[src/rtl/uar_pkt_ctrl.sv]
// Packet receive controller: watches the receiver ready line, captures and
// classifies finished packets into a one-deep buffer, and resets a stuck receiver.
module uar_pkt_ctrl #(
  parameter int          PKT_LNGTH      = 162,
  parameter int          TIMEOUT_CYCLES = 1_500_000,
  parameter int          RST_PULSE      = 4,
  parameter logic [7:0]  HDR_VAL        = 8'hA5
) (
  input  logic                 clk_in,
  input  logic                 rst_in,
  input  logic                 rx_ready_in,
  input  logic [PKT_LNGTH-1:0] rx_data_in,
  output logic                 rx_rst_out,
  output logic [PKT_LNGTH-1:0] pkt_out,
  output logic                 pkt_valid_out,
  input  logic                 pkt_ready_in,
  output logic                 busy_out,
  output logic [7:0]           pkt_count_out,
  output logic [7:0]           bad_count_out,
  output logic [7:0]           drop_count_out,
  output logic [7:0]           timeout_count_out
);

  localparam int PW = (RST_PULSE > 1) ? $clog2(RST_PULSE) : 1;

  typedef enum logic [1:0] {
    IDLE  = 2'd0,
    RECV  = 2'd1,
    RXRST = 2'd2
  } state_t;

  state_t        state;
  logic [31:0]   timer;
  logic [PW-1:0] pulse_cnt;
  logic          rdy_q;

  logic fall, rise, capture, hdr_ok, handshake, load, drop, bad, timeout;

  function automatic logic [7:0] sat_inc(input logic [7:0] v);
    return (v == 8'hFF) ? v : v + 8'd1;
  endfunction

  assign fall      = rdy_q & ~rx_ready_in;
  assign rise      = ~rdy_q & rx_ready_in;
  assign capture   = (state == RECV) & rise;
  assign hdr_ok    = (rx_data_in[7:0] == HDR_VAL);
  assign handshake = pkt_valid_out & pkt_ready_in;
  // A good packet may replace the buffer only if it is empty or draining now.
  assign load      = capture & hdr_ok & (~pkt_valid_out | handshake);
  assign drop      = capture & hdr_ok & pkt_valid_out & ~pkt_ready_in;
  assign bad       = capture & ~hdr_ok;
  // A rise on the timeout cycle wins: the packet is captured, not aborted.
  assign timeout   = (state == RECV) & ~rise & (timer == 32'(TIMEOUT_CYCLES - 1));

  // NOTE: every register here uses non-blocking assignment so all state
  // updates on an edge see the same pre-edge values, matching the hardware.
  always_ff @(posedge clk_in) begin
    if (rst_in) begin
      state             <= IDLE;
      timer             <= '0;
      pulse_cnt         <= '0;
      rx_rst_out        <= 1'b0;
      busy_out          <= 1'b0;
      timeout_count_out <= '0;
    end else begin
      case (state)
        IDLE: begin
          if (fall) begin
            state    <= RECV;
            timer    <= '0;
            busy_out <= 1'b1;
          end
        end
        RECV: begin
          timer <= timer + 32'd1;
          if (rise) begin
            state    <= IDLE;
            busy_out <= 1'b0;
          end else if (timeout) begin
            state             <= RXRST;
            rx_rst_out        <= 1'b1;
            pulse_cnt         <= '0;
            timeout_count_out <= sat_inc(timeout_count_out);
          end
        end
        RXRST: begin
          if (pulse_cnt == PW'(RST_PULSE - 1)) begin
            state      <= IDLE;
            rx_rst_out <= 1'b0;
            busy_out   <= 1'b0;
          end else begin
            pulse_cnt <= pulse_cnt + 1'b1;
          end
        end
        default: begin
          state      <= IDLE;
          rx_rst_out <= 1'b0;
          busy_out   <= 1'b0;
        end
      endcase
    end
  end

  // Buffer and classification counters run regardless of the monitor state.
  always_ff @(posedge clk_in) begin
    if (rst_in) begin
      rdy_q          <= 1'b1;
      pkt_out        <= '0;
      pkt_valid_out  <= 1'b0;
      pkt_count_out  <= '0;
      bad_count_out  <= '0;
      drop_count_out <= '0;
    end else begin
      rdy_q <= rx_ready_in;
      if (load) begin
        pkt_out       <= rx_data_in;
        pkt_valid_out <= 1'b1;
        pkt_count_out <= sat_inc(pkt_count_out);
      end else if (handshake) begin
        pkt_valid_out <= 1'b0;
      end
      if (bad)  bad_count_out  <= sat_inc(bad_count_out);
      if (drop) drop_count_out <= sat_inc(drop_count_out);
    end
  end

endmodule

[config.mk]
export PLATFORM = asap7
export DESIGN_NAME = uar_pkt_ctrl
export DESIGN_NICKNAME = d
export VERILOG_FILES = /design/src/rtl/uar_pkt_ctrl.sv
export SDC_FILE = /design/constraint.sdc
export NUM_CORES = 1
export LEC_CHECK = 0
export BUFFER_PORTS_ARGS = -buffer_cell BUFx2_ASAP7_75t_R
export CELL_PAD_IN_SITES_DETAIL_PLACEMENT = 1
export CELL_PAD_IN_SITES_GLOBAL_PLACEMENT = 2
export CORE_MARGIN = 2
export CORE_UTILIZATION = 33
export CORNER = TC
export CTS_CLUSTER_DIAMETER = 50
export CTS_CLUSTER_SIZE = 30
export DETAILED_ROUTE_END_ITERATION = 7
export GPL_TIMING_DRIVEN = 1
export PLACE_DENSITY_LB_ADDON = 0.1
export SKIP_CTS_REPAIR_TIMING = 1
export SYNTH_ARGS = -nofsm -noshare
export SYNTH_HDL_FRONTEND = slang
export SYNTH_SLANG_ARGS = --single-unit
[constraint.sdc]
# times in ps, capacitances in fF
create_clock -name clk_in -period 370 [get_ports clk_in]
set_input_delay 74 -clock clk_in [delete_from_list [all_inputs] [get_ports clk_in]]
set_output_delay 74 -clock clk_in [all_outputs]
set_load 2 [all_outputs]
Word-level counts from Yosys, hierarchy flattened
Cells that the tools add are included.

Register bits after elaboration: 234. Input bits: 166. Output and inout bits: 197. Word-level logic and storage cells: 90.

Add/subtract/negate cells: 6. Equality and inequality tests: 16. Multiplexer cells: 20. Bitwise operators: 23. Reduce and logical (&&, ||, !) cells: 13.

Operator list (number): $pmux 32 s2 (1); $eq 8x8->1 const B (5); $add 32x1->32 const B (1); $add 8x1->8 const B (4); $eq 32x21->1 const B (1); $mux 32 (1); $mux 2 (7); $ne 2x2->1 const B (6); $reduce_and 4->1 (3); $and 1x1->1 (11); $not 1->1 (11); $reduce_and 2->1 (4); $mux 1 (7); $pmux 1 s3 (2); $pmux 2 s3 (1); $reduce_and 3->1 (2); $reduce_bool 2->1 (3); $eq 2x2->1 const B (2); $pmux 2 s2 (1); $ne 3x3->1 const B (1); $add 2x1->2 const B (1); $eq 2x1->1 const B (1); $logic_not 2->1 (1); $or 1x1->1 (1).

Depth between registers and ports, before layout
Gate-level depths: netlist of the first run.

Depth in word-level cells: 8. Mapped depth: 8. Gate-level depth less buffers: 5.

Least setup slack after synthesis of the first run
No wires, ideal clock.

Path type: register to register. From: register timer[0]. To: register timer[26]. Data arrival time: 292.3 ps. Slack: 56.9 ps. Stages on the path, launching flop included: 9. Path buffers: 3. Path through: DFFHQNx1 -> OR4x1 -> BUFx6f -> OR3x1 -> BUFx6f -> OR4x1 -> BUFx6f -> OR3x1 -> AOI22x1.

Longest elaborated chain between the ends: 2.

RTL lines: start, declared (RTL line 33) `logic [31:0] timer;`; start signal, assigned (RTL line 75) `timer <= timer + 32'd1;`; $add 32x1->32 (RTL line 75); $pmux 32 s2 (RTL line 66) `case (state)`.

Every way passes these cells. A chain may end at the register's enable or synchronous reset.

Worst setup path in the final report of the first run
From: register state[1]. To: register pkt_out[66].

Longest elaborated chain between the ends: 4.

RTL lines: start, declared (RTL line 32) `state_t state;`; start signal, assigned (RTL line 59) `state <= IDLE;`; start signal, assigned (RTL line 69) `state <= RECV;`; start signal, assigned (RTL line 77) `state <= IDLE;`; $eq 2x1->1 (RTL line 45) `assign capture = (state == RECV) & rise;`; $and 1x1->1 (RTL line 45); $and 1x1->1 (2 in a row) (RTL line 49) `assign load = capture & hdr_ok & (~pkt_valid_out | handshake);`; end signal, assigned (RTL line 116) `pkt_out <= rx_data_in;`; end, declared (RTL line 14) `output logic [PKT_LNGTH-1:0] pkt_out,`.

Every way passes these cells.

==> results of run 1 <==
registers in the layout, summed over array words and instances (netlist names):
register / flops
pkt_count_out: 8
pkt_valid_out: 1
pulse_cnt: 2
drop_count_out: 8
timeout_count_out: 8
state: 2
rdy_q: 1
busy_out: 1
timer: 32
pkt_out: 162
rx_rst_out: 1
bad_count_out: 8
stage by stage:
stage,hold slack (ps),area [um2],setup WS (ps),utilization [%],cells
floorplan,52.4,151,56.9,-,1192
global placement,53.9,179,27.6,39.9,1660
detailed placement,54.7,179,25.4,39.9,1660
CTS,16.9,182,37.7,40.6,1672
global route,12.7,182,16.6,40.6,1672
finish,17.9,182,33.1,40.6,1672
worst max-delay path: stages (launching register included):
cell and delay (ps):
DFFHQNx1 66, INVx4 20, OR3x1 42, OR4x1 43, BUFx6f 25, BUFx10 36, NAND2x1 26, OA211x2 30
final cells by class:
type | count | area (um2)
clock buffer | 11 | 3.09
clock inverter | 1 | 0.102
fill | 2849 | 267
inverter | 230 | 10.1
multi-input combinational | 650 | 66.7
sequential | 234 | 68.2
tap | 156 | 4.55
timing repair buffer | 390 | 29.4
logic make-up after synthesis:
group | after synthesis | synth area share [%]
buf+inv | 308 | 10.8
xor+xnor | 3 | 0.318
simple gates | 377 | 23.1
compound gates | 270 | 20.6
flops | 234 | 45.1
placed cells by master (no fill, tap or decap), types with 11 or more instances in the layout:
master    count
OA211x2     164
INVx1       228
OR4x1        26
BUFx3        19
OR5x1        12
BUFx2       362
AND5x1       13
OR3x1        43
OR2x2        16
AOI21x1      18
OA21x2       20
AND4x1       11
AO21x1       33
AND2x2       13
NAND2x1     174
DFFHQNx1    234
AND3x1       28
NOR2x1       30
OAI21x1      14
power by group through the flow:
stage | logic, uW | registers, uW | clock network (uW)
3_3_place_gp | 87.4 | 781 | 0
3_5_place_dp | 87.5 | 781 | 0
5_1_grt | 91.8 | 749 | 452
4_1_cts | 87.9 | 751 | 436
2_1_floorplan | 47.9 | 781 | 0
6_report | 86.9 | 750 | 423
per-layer routing:
layer  routed length, um  GRT usage, %
M2                  1750          17.7
M3                  1830          13.8
M5                   434          4.21
M7                     0             0
M4                   536          4.09
M6                     0             0
path summary, 6_finish.rpt:
path | from | end | slack (ps)
min reg2reg | pkt_out[0]$_SDFFE_PP0P_ | pkt_out[0]$_SDFFE_PP0P_ | 54
min | rx_ready_in | rdy_q$_SDFF_PP1_ | 18
max | state[1]$_SDFFE_PP0P_ | pkt_out[66]$_SDFFE_PP0P_ | 33
max reg2reg | state[1]$_SDFFE_PP0P_ | pkt_out[66]$_SDFFE_PP0P_ | 33
==> qor.yml, run 1 <==
routing:
  drt-vias-per-instance: 6.96
  route.detailed.drc: 0
  wl_per_cell_um: 2.72
  drtIter0Drc: 293
  drtPass1Iterations: 4
  routed_wl_um: 4550
  via_count: 11644
  postRouteAntennaNets: 0
power:
  pwr-share-comb_pct: 6.9
  ir_drop_mv: 5.03
  p_int_uw: 970
  switching_power_uw: 290
  pwr-share-clk_pct: 33.6
  p_leak_uw: 0.183
  p_seq_share_pct: 59.5
  p_sw_share_pct: 23.0
  cellPowerDensity_nw_per_um2: 6920
  finalPower_uw: 1260
placed_design:
  dp_hpwl_um: 3510
  portBuffers: 362
  gp_congestion: 0.549
sta:
  fin_crit_ps: 337
  fin_crit_sh_pct: 91.1
  fin_skew_ps: 8.36
  hold_violations: 0
  setup_tns_ps: 0
  worst_pin_slew_ps: 114
  max_freq_ghz: 2.97
  rsz0062_at_grt: "no"
  setup_viol: 0
  drv_slew: 0
  maxSlewHeadroom_pct: 64.4
global_routing:
  grt_use_total_pct: 8.01
  grt_pass1_vias: 10811
  grt_pass1_wl_um: 6600
  grt_max_degree: 72
  overflow: 0
final_layout:
  diodes: 0
  layout-drive-gt1-share_pct: 41.3
  area_growth_pct: 20.4
  layout.nets: 1683
yosys:
  ys_seq_area_share_pct: 45.1
  synth_common_cells: "DFFHQNx1, INVx1, NAND2x1, OA211x2, BUFx2"
  synth-seq-cells: 234
  ys.flop_type: "DFFHQNx1"
  synth_top_area_share_pct: 45.1
  yosysWarnings: 1
  syn_area_um2: 151
  async_reset_ff_share_pct: 0
  synthesis.nets: 1358
  syn_inst: 1192
  synthTopCellsByArea: "DFFHQNx1, OA211x2, NAND2x1"
  avgSynthCellArea_um2: 0.127
  yosysTopAreaCell: "DFFHQNx1"
  post-synth-top-count-cell: "DFFHQNx1"
  ys_types: 34
die:
  die_w_um: 25.4
  dieArea_um2: 646
  io_pins: 363
  die_y_um: 25.4
  initial_core_util_pct: 33.7
  num_rows: 78
  core-area_um2: 449
setup_path:
  cp_data_arrival_time_ps: 403
  startpoint_type: "flop"
  end_kind: "flop"
  path_max_fanout: 68
  r2r_cells: 7
  cp.required_ps: 436
  crit_type: "flop to flop"
clock_tree:
  clk_latency_ps: 81
  cts_sinks: 234
  clk_pin_slew_ps: 24
  ctsLongestPathBuffers: 3
  cts_tree: "done"
  cts-htree-levels: 1
  root_buffer: "BUFx8"
  cts-buffers-inserted: 11
run_status:
  outcome: "finished, final reports clean"
worst_hold_path:
  worstHoldPathType: "input pin to flop"
  whs_path_depth: 2
flow_run:
  maxCapViolCount: 0
(Power assumes the default switching activity.)
==> run 2, diff against run 1 <==
- BUFFER_PORTS_ARGS: -buffer_cell BUFx2_ASAP7_75t_R -> default
- CORE_UTILIZATION: 33 -> 42
- DONT_BUFFER_PORTS: default -> 1
- clock period: 370 -> 430 ps (I/O delays scaled with it)
==> run 2 against run 1 <==
Critical path depth fell by 1. Total power fell by 24%. First-iteration DRC count rose by 9.6%. Final cell count fell by 22%. Clock skew fell by 1.6 ps. Worst hold slack got worse by 12 ps. Sequential share of layout area rose by 6.7 points. Combinational power fell by 44%. Routed wire length fell by 8.7%. Sequential cell count did not move. Critical path type unchanged. Largest power group unchanged.
==> qor.yml, run 2 (synthesis results as in run 1) <==
setup_path:
  crit_path_cell_trace: "INVx4 > OR3x1 > OR4x1 > BUFx10 > NAND2x1 > OA211x2"  # was INVx4 > OR3x1 > OR4x1 > BUFx6f > BUFx10 > NAND2x1 > OA211x2
  r2r_end: "pkt_out[8]$_SDFFE_PP0P_"  # was pkt_out[66]$_SDFFE_PP0P_
  cp_data_arrival_time_ps: 466  # was 403 ps
  r2r_start: "state[1]$_SDFFE_PP0P_"  # unchanged
  startpoint: "state[1]$_SDFFE_PP0P_"  # unchanged
  cp.required_ps: 507  # was 436 ps
  r2r_cells: 6  # was 7
  critPathCapture: "pkt_out[8]$_SDFFE_PP0P_"  # was pkt_out[66]$_SDFFE_PP0P_
  path_max_fanout: 72  # was 68
  end_kind: "flop"  # unchanged
  r2r_slack_ps: 40  # was 33 ps
  startpoint_type: "flop"  # unchanged
  crit_slowest_cell: "OR4x1"  # was DFFHQNx1
  slowest_delay_ps: 78  # was 66 ps
  crit_type: "flop to flop"  # unchanged
clock_tree:
  cts_tree: "done"  # unchanged
  clk_pin_slew_ps: 34  # was 24 ps
  cts_sinks: 234  # unchanged
  cts-htree-levels: 1  # unchanged
  ctsLongestPathBuffers: 3  # unchanged
  root_buffer: "BUFx4"  # was BUFx8
  cts-buffers-inserted: 11  # unchanged
  clk_latency_ps: 91  # was 81 ps
power:
  ir_drop_mv: 2.12  # was 5.03 mV
  cellPowerDensity_nw_per_um2: 6240  # was 6920 nW/um2
  finalPower_uw: 963  # was 1260 uW
  switching_power_uw: 225  # was 290 uW
  p_seq_share_pct: 66.8  # was 59.5%
  pwr-share-clk_pct: 28.2  # was 33.6%
  p_leak_uw: 0.142  # was 0.183 uW
  pwr-share-comb_pct: 5.0  # was 6.9%
  p_int_uw: 738  # was 970 uW
  p_sw_share_pct: 23.3  # was 23.0%
sta:
  holdWs_ps: 6.18  # was 17.9 ps
  fin_skew_ps: 6.77  # was 8.36 ps
  setup_viol: 0  # unchanged
  hold_violations: 0  # unchanged
  setup_tns_ps: 0  # unchanged
  worst_pin_slew_ps: 151  # was 114 ps
  drv_slew: 0  # unchanged
  max_freq_ghz: 2.57  # was 2.97 GHz
  maxSlewHeadroom_pct: 52.7  # was 64.4%
  rsz0062_at_grt: "no"  # unchanged
  fin_crit_ps: 390  # was 337 ps
  fin_crit_sh_pct: 90.6  # was 91.1%
final_layout:
  final_cell_mix: "DFFHQNx1, INVx1, NAND2x1, OA211x2, OR3x1"  # was BUFx2, DFFHQNx1, INVx1, NAND2x1, OA211x2
  multi_input_area_um2: 66.7  # unchanged
  area_growth_pct: 2.07  # was 20.4%
  fillers: 2197  # was 2849
  ff_latch_area_um2: 68.2  # unchanged
  largest_reg_flops: 162  # unchanged
  diodes: 0  # unchanged
  top_regs: "pkt_out (162), timer (32)"  # unchanged
  layout-drive-gt1-share_pct: 23.3  # was 41.3%
  final_common_cell: "DFFHQNx1"  # was BUFx2
  regMostFlops: "pkt_out"  # unchanged
  layout.nets: 1328  # was 1683
flow_run:
  maxCapViolCount: 0  # unchanged
worst_hold_path:
  worstHoldPathType: "input pin to flop"  # unchanged
die:
  initial_core_util_pct: 43.0  # was 33.7%
  core-area_um2: 352  # was 449 um2
  io_pins: 363  # unchanged
  die_w_um: 23.0  # was 25.4 um
  dieArea_um2: 528  # was 646 um2
  die_y_um: 23.0  # was 25.4 um
  num_rows: 69  # was 78
global_routing:
  grt_pass1_wl_um: 5790  # was 6600 um
  grt_use_total_pct: 8.69  # was 8.01%
  grt_pass1_vias: 9148  # was 10811
  grt_max_degree: 160  # was 72
  overflow: 0  # unchanged
routing:
  drtPass1Iterations: 4  # unchanged
  drtIter0Drc: 321  # was 293
  wl_per_cell_um: 3.20  # was 2.72 um
  postRouteAntennaNets: 0  # unchanged
  drt-vias-per-instance: 7.88  # was 6.96
  routed_wl_um: 4150  # was 4550 um
  route.detailed.drc: 0  # unchanged
  via_count: 10241  # was 11644
placed_design:
  portBuffers: 0  # was 362
  gp_congestion: 0.566  # was 0.549
  dp_hpwl_um: 3110  # was 3510 um
run_status:
  outcome: "finished, final reports clean"  # unchanged
==> run 2: cell count changes in the layout (fill, tap and decap cells not counted), moves of 2 or more <==
cell,before,now
BUFx6f,8,2
BUFx16f,8,0
BUFx3,19,9
BUFx10,1,3
BUFx8,3,8
BUFx4,0,3
BUFx2,362,20
==> run 2: power groups by stage <==
stage	combinational, uW	sequential, uW	clock (uW)
after global placement	42.3	672	0
after CTS	42.2	644	278
after detailed placement	42.1	672	0
after floorplan	41.2	672	0
final	48.5	643	271
after global routing	51.2	643	292
==> run 2: routing by layer <==
metal,part of all wire [%],up-vias,wire (um),global-route usage (%)
M1,-,3902,-,-
M2,37,5428,1520,17.8
M3,39,646,1640,14.5
M4,14,261,583,6.02
M5,9.9,2,410,5.08
M6,0,2,0,0
M7,0,-,0,0
==> run 2: worst min path at each step <==
stage,startpoint,end,slack (ps),cells after the start
6_report,rx_data_in[136],pkt_out[136]$_SDFFE_PP0P_,6,1
5_1_grt,rst_in,timeout_count_out[4]$_SDFFE_PP0P_,-0.3,2
4_1_cts,rst_in,pulse_cnt[0]$_SDFFE_PP0P_,-10,1
3_5_place_dp,pkt_out[7]$_SDFFE_PP0P_,pkt_out[7]$_SDFFE_PP0P_,54,1
3_3_place_gp,pkt_out[0]$_SDFFE_PP0P_,pkt_out[0]$_SDFFE_PP0P_,54,1
2_1_floorplan,pkt_out[0]$_SDFFE_PP0P_,pkt_out[0]$_SDFFE_PP0P_,52,1
==> run 2: through the flow <==
step	std cells	setup WS [ps]	utilization [%]	cell area (um2)
detailed placement	1266	53.0	42.8	151
global route	1299	30.8	43.9	154
floorplan	1192	117	-	151
global placement	1266	61.7	42.8	151
finish	1299	40.5	43.9	154
CTS	1278	62.7	43.3	153
==> run 2: cell type report <==
class | instances | area share, %
clock buffers | 11 | 1.10
clock inverters | 1 | 0.0661
inverters | 230 | 6.56
multi-input cells | 650 | 43.2
flip-flops and latches | 234 | 44.2
well taps | 138 | 2.61
repair buffers | 35 | 2.32
==> run 2: worst max-delay path, delay by kind of cell, from the launching register on <==
family          cells  cell delay [ps]
compound gates      1               31
simple gates        3              150
flops               1               69
buf+inv             2               74
